`src/rtl/bist_rd_pipe.sv`:
```
// RD_LAT-deep shift pipeline carrying {valid, idx} compare tokens so each
// token emerges in the cycle its FIFO read data is valid.
module bist_rd_pipe #(
   parameter int RD_LAT = 1,
   parameter int IDX_W  = 10
) (
   input  logic             CLK,
   input  logic             RST,
   input  logic             CLR,
   input  logic             IN_VLD,
   input  logic [IDX_W-1:0] IN_IDX,
   output logic             OUT_VLD,
   output logic [IDX_W-1:0] OUT_IDX
);

   logic [RD_LAT-1:0] vld_q;
   logic [IDX_W-1:0]  idx_q [RD_LAT];

   always_ff @(posedge CLK or negedge RST) begin
      if (!RST) begin
         vld_q <= '0;
         for (int i = 0; i < RD_LAT; i++) idx_q[i] <= '0;
      end else if (CLR) begin
         vld_q <= '0;
         for (int i = 0; i < RD_LAT; i++) idx_q[i] <= '0;
      end else begin
         vld_q[0] <= IN_VLD;
         idx_q[0] <= IN_IDX;
         for (int i = 1; i < RD_LAT; i++) begin
            vld_q[i] <= vld_q[i-1];
            idx_q[i] <= idx_q[i-1];
         end
      end
   end

   assign OUT_VLD = vld_q[RD_LAT-1];
   assign OUT_IDX = idx_q[RD_LAT-1];

endmodule

```
`config.mk`:
```
export PLATFORM = asap7
export DESIGN_NAME = bist_rd_pipe
export DESIGN_NICKNAME = d
export VERILOG_FILES = /design/src/rtl/bist_rd_pipe.sv
export SDC_FILE = /design/constraint.sdc
export NUM_CORES = 1
export LEC_CHECK = 0
export BUFFER_PORTS_ARGS = -buffer_cell BUFx2_ASAP7_75t_R
export CORE_AREA = 1.5 1.5 5.6 5.8
export CORNER = WC
export CTS_CLUSTER_DIAMETER = 15
export CTS_CLUSTER_SIZE = 40
export DETAILED_ROUTE_END_ITERATION = 6
export DIE_AREA = 0 0 7.1 7.3
export GPL_ROUTABILITY_DRIVEN = 0
export PLACE_DENSITY = 0.82
export SYNTH_ARGS = -nofsm -noshare
export SYNTH_HDL_FRONTEND = slang
export SYNTH_SLANG_ARGS = --single-unit
```
`constraint.sdc`:
```
# times in ps, capacitances in fF
create_clock -name CLK -period 150 [get_ports CLK]
set_input_delay 37.5 -clock CLK [delete_from_list [all_inputs] [get_ports CLK]]
set_output_delay 37.5 -clock CLK [all_outputs]
set_load 1 [all_outputs]
```
Word level (Yosys, flattened, before mapping) --
Cells that the tools add are included.
Word-level totals: word-level logic and storage cells 4, bits of input ports 14, bits in registers 11
Operators by class: muxes and demuxes 2
Operator list (count):
- $mux 10 | 1
- $mux 1 | 1

Logic depth before layout (Yosys ltp) --
Gate-level depths: netlist of run 1.
word-level depth 1, depth in mapped cells 3, gate-level depth less buffers 2

Worst setup path after synthesis of run 1 --
OpenSTA, ideal clock, no wires.
path type register -> output, start reg idx_q (netlist bit OUT_IDX[0]), end out OUT_IDX[0], path slack 15.0 ps, arrival time 97.5 ps, stages on the path, launching flop included 2, path through DFFASRHQNx1 -> INVx1
RTL lines:
- start: declaration | line 17 | logic [IDX_W-1:0] idx_q [RD_LAT];
- start signal: indexed assignment | line 31 | idx_q[i] <= idx_q[i-1];
- end: declaration | line 13 | output logic [IDX_W-1:0] OUT_IDX
No word-level cell between the ends.

Worst setup path in the final report of run 1 --
start reg idx_q (netlist bit OUT_IDX[2]), end out OUT_IDX[2]
No word-level cell between the ends.

==> results.md, run 1 <==
* Status: finished with violations
* Failing checks: negative setup slack
* Routing usage on M3 at 0.0643
* Die Width at 7.10 µm
* GR Layer Usage M4 at 0.0122
* YS warnings at 1
* Clock sinks at 11
* Routed WL per cell at 1.19 µm
* Crit path setup slack, layout at -85.9 ps
* Seq/Total Area, Yosys at 0.634
* Ys flop type: DFFASRHQNx1
* Post-layout nets at 99
* Worst-margin pin slew at 57.8 ps
* GRT Resource Usage Total at 0.0314
* Buf+Inv Stages, Crit Path at 2
* Setup TNS at -884 ps
* Critical Path Source Type: flop
* CP required at 113 ps
* Dpl ws at -19.6 ps
* Post-synthesis register bit count at 11
* Crit path max fanout at 1
* Max IR drop VDD at 3.32 mV
* Max_slew headroom at 0.819
* Drt drc at 0
* Die ar. at 51.8 µm²
* Std cell rows at 15
* First-pass GRT wire length at 187 µm
* Clock slew at reported path FFs at 31 ps
* Hold crit path type: in -> reg
* Global routing usage on M2 at 0.0442
* Syn Area/Cell at 0.183 µm²
* CTS tree: built
* Fmax achieved at 4240 MHz
* CP max-delay cell: DFFASRHQNx1
* Top cells by count, synth: DFFASRHQNx1, INVx1, AND2x4
* Num CTS Buffers at 3
* Vias in the first global route at 452
* Routed Antenna Nets at 0
* Core Region at 16.4 µm²
* Final wirelength at 136 µm
* Final HPWL DP at 106 µm
* Finished Core Util at 0.648
* Final Max Tran Viols at 0
* Layout cell share with drive strength beyond 1 at 0.607
* Final setup viols at 11
* Area contributors post-synth: DFFASRHQNx1, AND2x4, INVx1, BUFx12f, AND2x2
* Iter 0 DRT Violations at 0
* DR vias at 459
* Synth unique cells at 7
* Final hold vios at 0
* I/O Pins at 25
* Die H at 7.30 µm
* Area growth syn-to-layout at 61.6%
* Fillers at 85
* Largest net degree at the start of global routing at 12
* Avg Vias per Cell at 4.03
* Static Leak at 0.110 µW
* Remaining Overflow, GRT at 0
* PortBufs at 24
* Asr flop ratio synth at 1.00
* CP Capture Type: primary output
* Syn Std Cell Area at 6.58 µm²
* Largest area contributor in the netlist: DFFASRHQNx1
* Worst EP arrival at 198 ps
* Max incr delay on CP at 91 ps
* First-pass detailed-route iteration total at 1
* Post-CTS setup buffers at 0
* Power Density at 11500 nW/µm²
* N_diodes at 0
* Crit path kind: reg -> out
* Yosys top cell area share at 0.634
* Max_cap viols at 0
* Initial core utilization at 0.401
* Fin crit period at 236 ps
* Family with the most delay on the worst path: flip-flops
* Critical Path, Cell by Cell: INVx1, BUFx3
* Total chip power at 122 µW
* Global-route layer with the greatest usage: M3
* CTS HTree Levels at 1
* Final Cycle Share at 1.57
* RSZ-0062 raised after global routing: true
* Synthesized instance count at 36
* CTS max path bufs at 2
* Root Buffer: BUFx2
## area by class of cell
| cell class | count | area (µm²) | area share |
|---|---|---|---|
| tap | 30 | 0.875 | 0.0823 |
| clock buffer | 4 | 0.292 | 0.0274 |
| tie | 11 | 0.481 | 0.0453 |
| inverter | 12 | 0.554 | 0.0521 |
| multi-input combinational | 11 | 1.55 | 0.145 |
| sequential | 11 | 4.17 | 0.392 |
| timing repair buffer | 35 | 2.71 | 0.255 |
## layer usage
layer	vias to the layer above	routed length (µm)
M2	230	42
M4	17	11
M6	0	0
M5	0	22
M1	178	-
M3	34	61
M7	-	0
## worst paths after layout
check / start / end / slack, ps / depth (start not counted)
setup / recovery: OUT_IDX[2] / OUT_IDX[2] / -86 / 2
hold / removal: IN_IDX[7] / OUT_IDX[7] / 4 / 2
max in group asynchronous: RST / OUT_IDX[2] / 65 / 4
min in group asynchronous: RST / OUT_IDX[4] / 17 / 3
## cells by family after synthesis
family / after synthesis / share of synthesized area
buffers and inverters: 13 / 0.124
other: 1 / 0.00665
AND/OR/NAND/NOR: 11 / 0.235
flip-flops: 11 / 0.634
## flip-flops by register name (all words and copies together), names as in the netlist
| name | flops |
|---|---|
| OUT_IDX | 10 |
| OUT_VLD | 1 |
## where the power goes
group          internal, µW  switching (µW)  total (µW)  leakage (µW)
clock network          21.0            21.5        42.5       0.00377
registers              51.0            1.06        52.1        0.0238
logic                  16.4            10.6        27.1        0.0820
## placed cells by master, fill, tap and decap left out, drive strengths merged
cell type | synthesis | layout
AND2 | 11 | 11
INV | 12 | 12
DFFASRHQN | 11 | 11
BUF | 1 | 39
TIEHI | 1 | 11
## through the flow
step | hold WS [ps] | instances | instance area (µm²)
after CTS | 0.772 | 106 | 10.0
after global placement | 45.3 | 99 | 9.37
final | 3.77 | 114 | 10.6
after global routing | 0.593 | 114 | 10.6
after floorplan | 9.25 | 46 | 7.01
after detailed placement | 46.8 | 99 | 9.37
## timing repair
| item | in CTS | in global routing |
|---|---|---|
| endpoints found under the hold margin | 11 | 8 |
| gates cloned | 0 | 0 |
| resized for setup | 11 | 0 |
| endpoints found under the setup margin | 11 | 11 |
| hold buffers | 3 | 8 |
(Power assumes the default switching activity.)
==> run 2: changes to the inputs <==
--- a/config.mk
+++ b/config.mk
@@ -13,7 +13,7 @@
 export DETAILED_ROUTE_END_ITERATION = 6
 export DIE_AREA = 0 0 7.1 7.3
 export GPL_ROUTABILITY_DRIVEN = 0
-export PLACE_DENSITY = 0.82
+export PLACE_DENSITY = 0.71
 export SYNTH_ARGS = -nofsm -noshare
 export SYNTH_HDL_FRONTEND = slang
 export SYNTH_SLANG_ARGS = --single-unit
==> constraint.sdc (replaced) <==
# times in ps, capacitances in fF
create_clock -name CLK -period 234 [get_ports CLK]
set_input_delay 58.5 -clock CLK [delete_from_list [all_inputs] [get_ports CLK]]
set_output_delay 58.5 -clock CLK [all_outputs]
set_load 1 [all_outputs]
==> results.md, run 2 (synthesis gave the netlist of run 1 again) <==
* Die ar. at 51.8 µm² (unchanged)
* First-pass detailed-route iteration total at 2 (+1)
* Core Region at 16.4 µm² (unchanged)
* Hold WS at 21.0 ps (+17.3 ps)
* CP Capture Type: primary output
* First-pass GRT wire length at 157 µm (-16%)
* DR vias at 389 (-15%)
* Iter 0 DRT Violations at 2 (+2)
* Vias in the first global route at 428 (-5.3%)
* Crit path setup slack, layout at -16.5 ps (+69.4 ps)
* I/O Pins at 25 (unchanged)
* Routed WL per cell at 1.01 µm (-15%)
* Hold crit path type: in -> async
* PortBufs at 24 (unchanged)
* Static Leak at 0.100 µW (-8.6%)
* Critical Path Source Type: flop
* Max FFs per register at 10 (unchanged)
* CP required at 176 ps (+63 ps)
* Final wirelength at 105 µm (-23%)
* Max IR drop VDD at 2.31 mV (-30%)
* Fillers at 91 (+7.1%)
* Status: finished with violations
* Initial core utilization at 0.401 (unchanged)
* Post-CTS setup buffers at 0 (unchanged)
* Area growth syn-to-layout at 50.5%
* Std cell rows at 15 (unchanged)
* Cell Area, Placed at 9.37 µm² (unchanged)
* Max_cap viols at 0 (unchanged)
* Final Max Tran Viols at 0 (unchanged)
* CTS tree: built
* Avg Vias per Cell at 3.74 (-7.1%)
* Max_slew headroom at 0.777 (-0.0418)
* Root Buffer: BUFx2
* Power Density at 7590 nW/µm² (-34%)
* Clock sinks at 11 (unchanged)
* Max incr delay on CP at 90 ps (about the same)
* Crit path max fanout at 1 (unchanged)
* Commonest non-fill, non-tap cell in the layout: BUFx2
* Remaining Overflow, GRT at 0 (unchanged)
* Routed Antenna Nets at 0 (unchanged)
* Fin area at 9.90 µm² (-6.9%)
* CTS max path bufs at 2 (unchanged)
* Family with the most delay on the worst path: flip-flops
* RSZ-0062 raised after global routing: true
* Num CTS Buffers at 3 (unchanged)
* GRT Resource Usage Total at 0.0263 (-0.00512)
* Die Width at 7.10 µm (unchanged)
* Final HPWL DP at 97.3 µm (-7.9%)
* Clock slew at reported path FFs at 30 ps (about the same)
* Drt drc at 0 (unchanged)
* Buf+Inv Stages, Crit Path at 2 (unchanged)
* Largest net degree at the start of global routing at 12 (unchanged)
* Final Cycle Share at 1.07
* Failing checks: negative setup slack
* Layout cell share with drive strength beyond 1 at 0.554 (-0.0531)
* Critical Path, Cell by Cell: INVx1, BUFx3
* Final setup viols at 11 (unchanged)
* Worst-margin pin slew at 71.2 ps (+13.4 ps)
* Post-layout nets at 89 (-10%)
* Crit path kind: reg -> out
* Commonest cells after routing, fill and taps aside: BUFx2, DFFASRHQNx1, TIEHIx1, INVx1, BUFx3
* N_diodes at 0 (unchanged)
* Final hold vios at 0 (unchanged)
* Fmax achieved at 3990 MHz
* Die H at 7.30 µm (unchanged)
* CP max-delay cell: DFFASRHQNx1
* Worst EP arrival at 192 ps (-6 ps)
* CTS HTree Levels at 1 (unchanged)
* Fin crit period at 251 ps
[run 2: power breakdown]
part	leakage (µW)	internal, µW	switching, µW	total [µW]
sequential	0.0238	32.7	0.611	33.3
clock	0.00377	13.4	13.4	26.9
combinational	0.0726	8.86	6.02	15.0
total	0.100	55.0	20.1	75.2
[run 2: area by class of cell]
class                           count  area, µm²  area share
Tie cell                           11      0.481      0.0486
Clock buffer                        4      0.292      0.0295
Inverter                           12      0.554      0.0560
Multi-Input combinational cell     11       1.55       0.156
Tap cell                           30      0.875      0.0884
Timing Repair Buffer               25       1.98       0.200
Sequential cell                    11       4.17       0.421
[run 2: final timing paths]
path	startpoint	endpoint	slack, ps	cells past startpoint
max	OUT_IDX[0]	OUT_IDX[0]	-17	2
min	RST	OUT_IDX[3]	21	2
max in group asynchronous	RST	OUT_IDX[9]	189	2
min in group CLK	IN_IDX[0]	OUT_IDX[0]	23	2
[run 2: timing repair]
| action | CTS | global route |
|---|---|---|
| endpoints found under the setup margin | 11 | 11 |
| hold buffers | 1 | 0 |
| resized for setup | 11 | 0 |
| hold endpoints to repair | 11 | 0 |
[run 2: routing by layer]
metal  global-route usage  wire (µm)  vias to the layer above
M3                 0.0536         48                       31
M6                      0          0                        0
M5                 0.0382         21                        0
M2                 0.0328         23                      183
M4                0.00730         11                       17
M1                      -          -                      158
M7                      0          0                        -
[run 2: through the flow]
| step | power (µW) | worst slack, ps | TNS (ps) | std cells | utilization |
|---|---|---|---|---|---|
| 6_report | 75.2 | -16.5 | -160 | 104 | 0.604 |
| 3_5_place_dp | 48.2 | 43.5 | 0 | 99 | 0.572 |
| 3_3_place_gp | 47.9 | 45.5 | 0 | 99 | 0.572 |
| 2_1_floorplan | 42.3 | 78.0 | 0 | 46 | - |
| 4_1_cts | 76.1 | -18.9 | -186 | 104 | 0.604 |
| 5_1_grt | 77.5 | -25.1 | -242 | 104 | 0.604 |
==> run 3: changes to the inputs <==
--- a/config.mk
+++ b/config.mk
@@ -5,15 +5,17 @@
 export SDC_FILE = /design/constraint.sdc
 export NUM_CORES = 1
 export LEC_CHECK = 0
-export BUFFER_PORTS_ARGS = -buffer_cell BUFx2_ASAP7_75t_R
+export BUFFER_PORTS_ARGS = -buffer_cell BUFx4_ASAP7_75t_R
 export CORE_AREA = 1.5 1.5 5.6 5.8
 export CORNER = WC
+export CTS_BUF_LIST = BUFx16f_ASAP7_75t_R
 export CTS_CLUSTER_DIAMETER = 15
 export CTS_CLUSTER_SIZE = 40
 export DETAILED_ROUTE_END_ITERATION = 6
 export DIE_AREA = 0 0 7.1 7.3
 export GPL_ROUTABILITY_DRIVEN = 0
 export PLACE_DENSITY = 0.71
+export SLEW_MARGIN = 20
 export SYNTH_ARGS = -nofsm -noshare
 export SYNTH_HDL_FRONTEND = slang
 export SYNTH_SLANG_ARGS = --single-unit
==> results.md, run 3 (synthesis gave the netlist of run 1 again) <==
* Status: finished with violations
* Crit path setup slack, layout at -5.44 ps (+11.1 ps)
* Clock sinks at 11 (unchanged)
* Family with the most delay on the worst path: flip-flops
* Worst-margin pin slew at 58.1 ps (-13.1 ps)
* Resize count post-CTS at 11 (unchanged)
* Die Width at 7.10 µm (unchanged)
* Crit path max fanout at 1 (unchanged)
* Iter 0 DRT Violations at 0 (-2)
* Commonest cells after routing, fill and taps aside: BUFx4, INVx1, DFFASRHQNx1, TIEHIx1, BUFx4f
* Remaining Overflow, GRT at 0 (unchanged)
* Max_slew headroom at 0.818 (+0.0410)
* Area growth syn-to-layout at 70.9%
* Final Max Tran Viols at 0 (unchanged)
* Routed WL per cell at 1.08 µm (+6.7%)
* First-pass GRT wire length at 180 µm (+15%)
* Max FFs per register at 10 (unchanged)
* PortBufs at 24 (unchanged)
* Avg Vias per Cell at 3.84 (+2.8%)
* CTS HTree Levels at 1 (unchanged)
* Routed Antenna Nets at 0 (unchanged)
* Fmax achieved at 4180 MHz (+4.6%)
* Post-CTS setup buffers at 0 (unchanged)
* Vias in the first global route at 430 (+0.47%)
* Die ar. at 51.8 µm² (unchanged)
* Final non-filler cell total at 103 (-0.96%)
* Crit path kind: reg -> out
* Core Region at 16.4 µm² (unchanged)
* Largest net degree at the start of global routing at 12 (unchanged)
* CTS max path bufs at 2 (unchanged)
* Initial core utilization at 0.401 (unchanged)
* CP Capture Type: primary output
* Hold crit path type: in -> async
* Finished Core Util at 0.685 (+0.0818)
* Max incr delay on CP at 83 ps (-7 ps)
* Final Cycle Share at 1.02 (-0.0473)
* CP max-delay cell: DFFASRHQNx1
* GRT Resource Usage Total at 0.0304 (+0.00411)
* Final HPWL DP at 96.2 µm (-1.1%)
* Critical path depth in cells at 2 (unchanged)
* End point of the critical path: OUT_IDX[7]
* Final setup viols at 11 (unchanged)
* Final hold vios at 0 (unchanged)
* Commonest non-fill, non-tap cell in the layout: BUFx4
* Num CTS Buffers at 3 (unchanged)
* Max_cap viols at 0 (unchanged)
* Total chip power at 140 µW (+86%)
* Fin crit period at 239 ps (-11.1 ps)
* Critical Path, Cell by Cell: INVx1, BUFx4f
* Clock slew at reported path FFs at 11 ps (-19 ps)
* Layout cell share with drive strength beyond 1 at 0.534 (-0.0198)
* Final wirelength at 111 µm (+5.7%)
* Failing checks: negative setup slack
* Static Leak at 0.134 µW (+33%)
* Max IR drop VDD at 8.76 mV (+280%)
* CTS tree: built
* Worst EP arrival at 181 ps (-11 ps)
* Critical Path Source Type: flop
* Die H at 7.30 µm (unchanged)
* RSZ-0062 raised after global routing: true
* Cell total after placement at 99 (unchanged)
* Post-layout nets at 88 (-1.1%)
* I/O Pins at 25 (unchanged)
* Worst Setup SP: OUT_IDX[7]
* Std cell rows at 15 (unchanged)
* First-pass detailed-route iteration total at 1 (-1)
* Setup TNS at -21.8 ps (+138 ps)
* Hold WS at 16.1 ps (-4.92 ps)
* DR vias at 396 (+1.8%)
* Power Density at 12500 nW/µm² (+64%)
* Cts hold-fix bufs at 0 (-1)
* Buf+Inv Stages, Crit Path at 2 (unchanged)
* Root Buffer: BUFx16f
* N_diodes at 0 (unchanged)
* Fillers at 80 (-12%)
* CP required at 176 ps (about the same)
* Drt drc at 0 (unchanged)
-- run 3: cell count changes in the layout (fill, tap and decap cells not counted), sizes merged --
cell / before / now
BUF: 29 / 27
INV: 12 / 13
-- run 3: where the power goes --
part / switching (µW) / internal [µW] / total [µW]
clock network: 19.1 / 69.7 / 88.8
registers: 0.594 / 33.0 / 33.6
logic: 6.43 / 11.1 / 17.6
total: 26.2 / 114 / 140
-- run 3: worst min-delay path by stage --
stage	endpoint	cells past startpoint	slack, ps	startpoint
2_1_floorplan	OUT_IDX[0]	0	30	RST
3_3_place_gp	OUT_IDX[3]	1	65	RST
3_5_place_dp	OUT_IDX[3]	1	66	RST
4_1_cts	OUT_IDX[3]	1	16	RST
5_1_grt	OUT_IDX[3]	1	16	RST
6_report	OUT_IDX[3]	1	16	RST
-- run 3: final cells by class --
type	instances	area, µm²	share of cell area
clock buffer	3	0.962	0.0856
clock inverter	1	0.0437	0.00389
inverter	12	0.554	0.0493
multi-input combinational	11	1.55	0.137
sequential	11	4.17	0.371
tap	30	0.875	0.0778
tie	11	0.481	0.0428
timing repair buffer	24	2.61	0.232
-- run 3: routing by layer --
layer  vias to the layer above  GRT usage  wire length (µm)
M7                           -          0                 0
M6                           0          0                 0
M5                           0     0.0331                19
M4                          20     0.0195                 9
M3                          30     0.0599                51
M2                         190     0.0399                30
M1                         156          -                 -
-- run 3: metrics by stage --
| stage | setup slack (ps) | area (µm²) |
|---|---|---|
| 2_1_floorplan | 78.0 | 7.01 |
| 4_1_cts | -7.41 | 11.2 |
| 6_report | -5.44 | 11.2 |
| 3_5_place_dp | 34.6 | 10.1 |
| 3_3_place_gp | 35.9 | 10.1 |
| 5_1_grt | -13.8 | 11.2 |
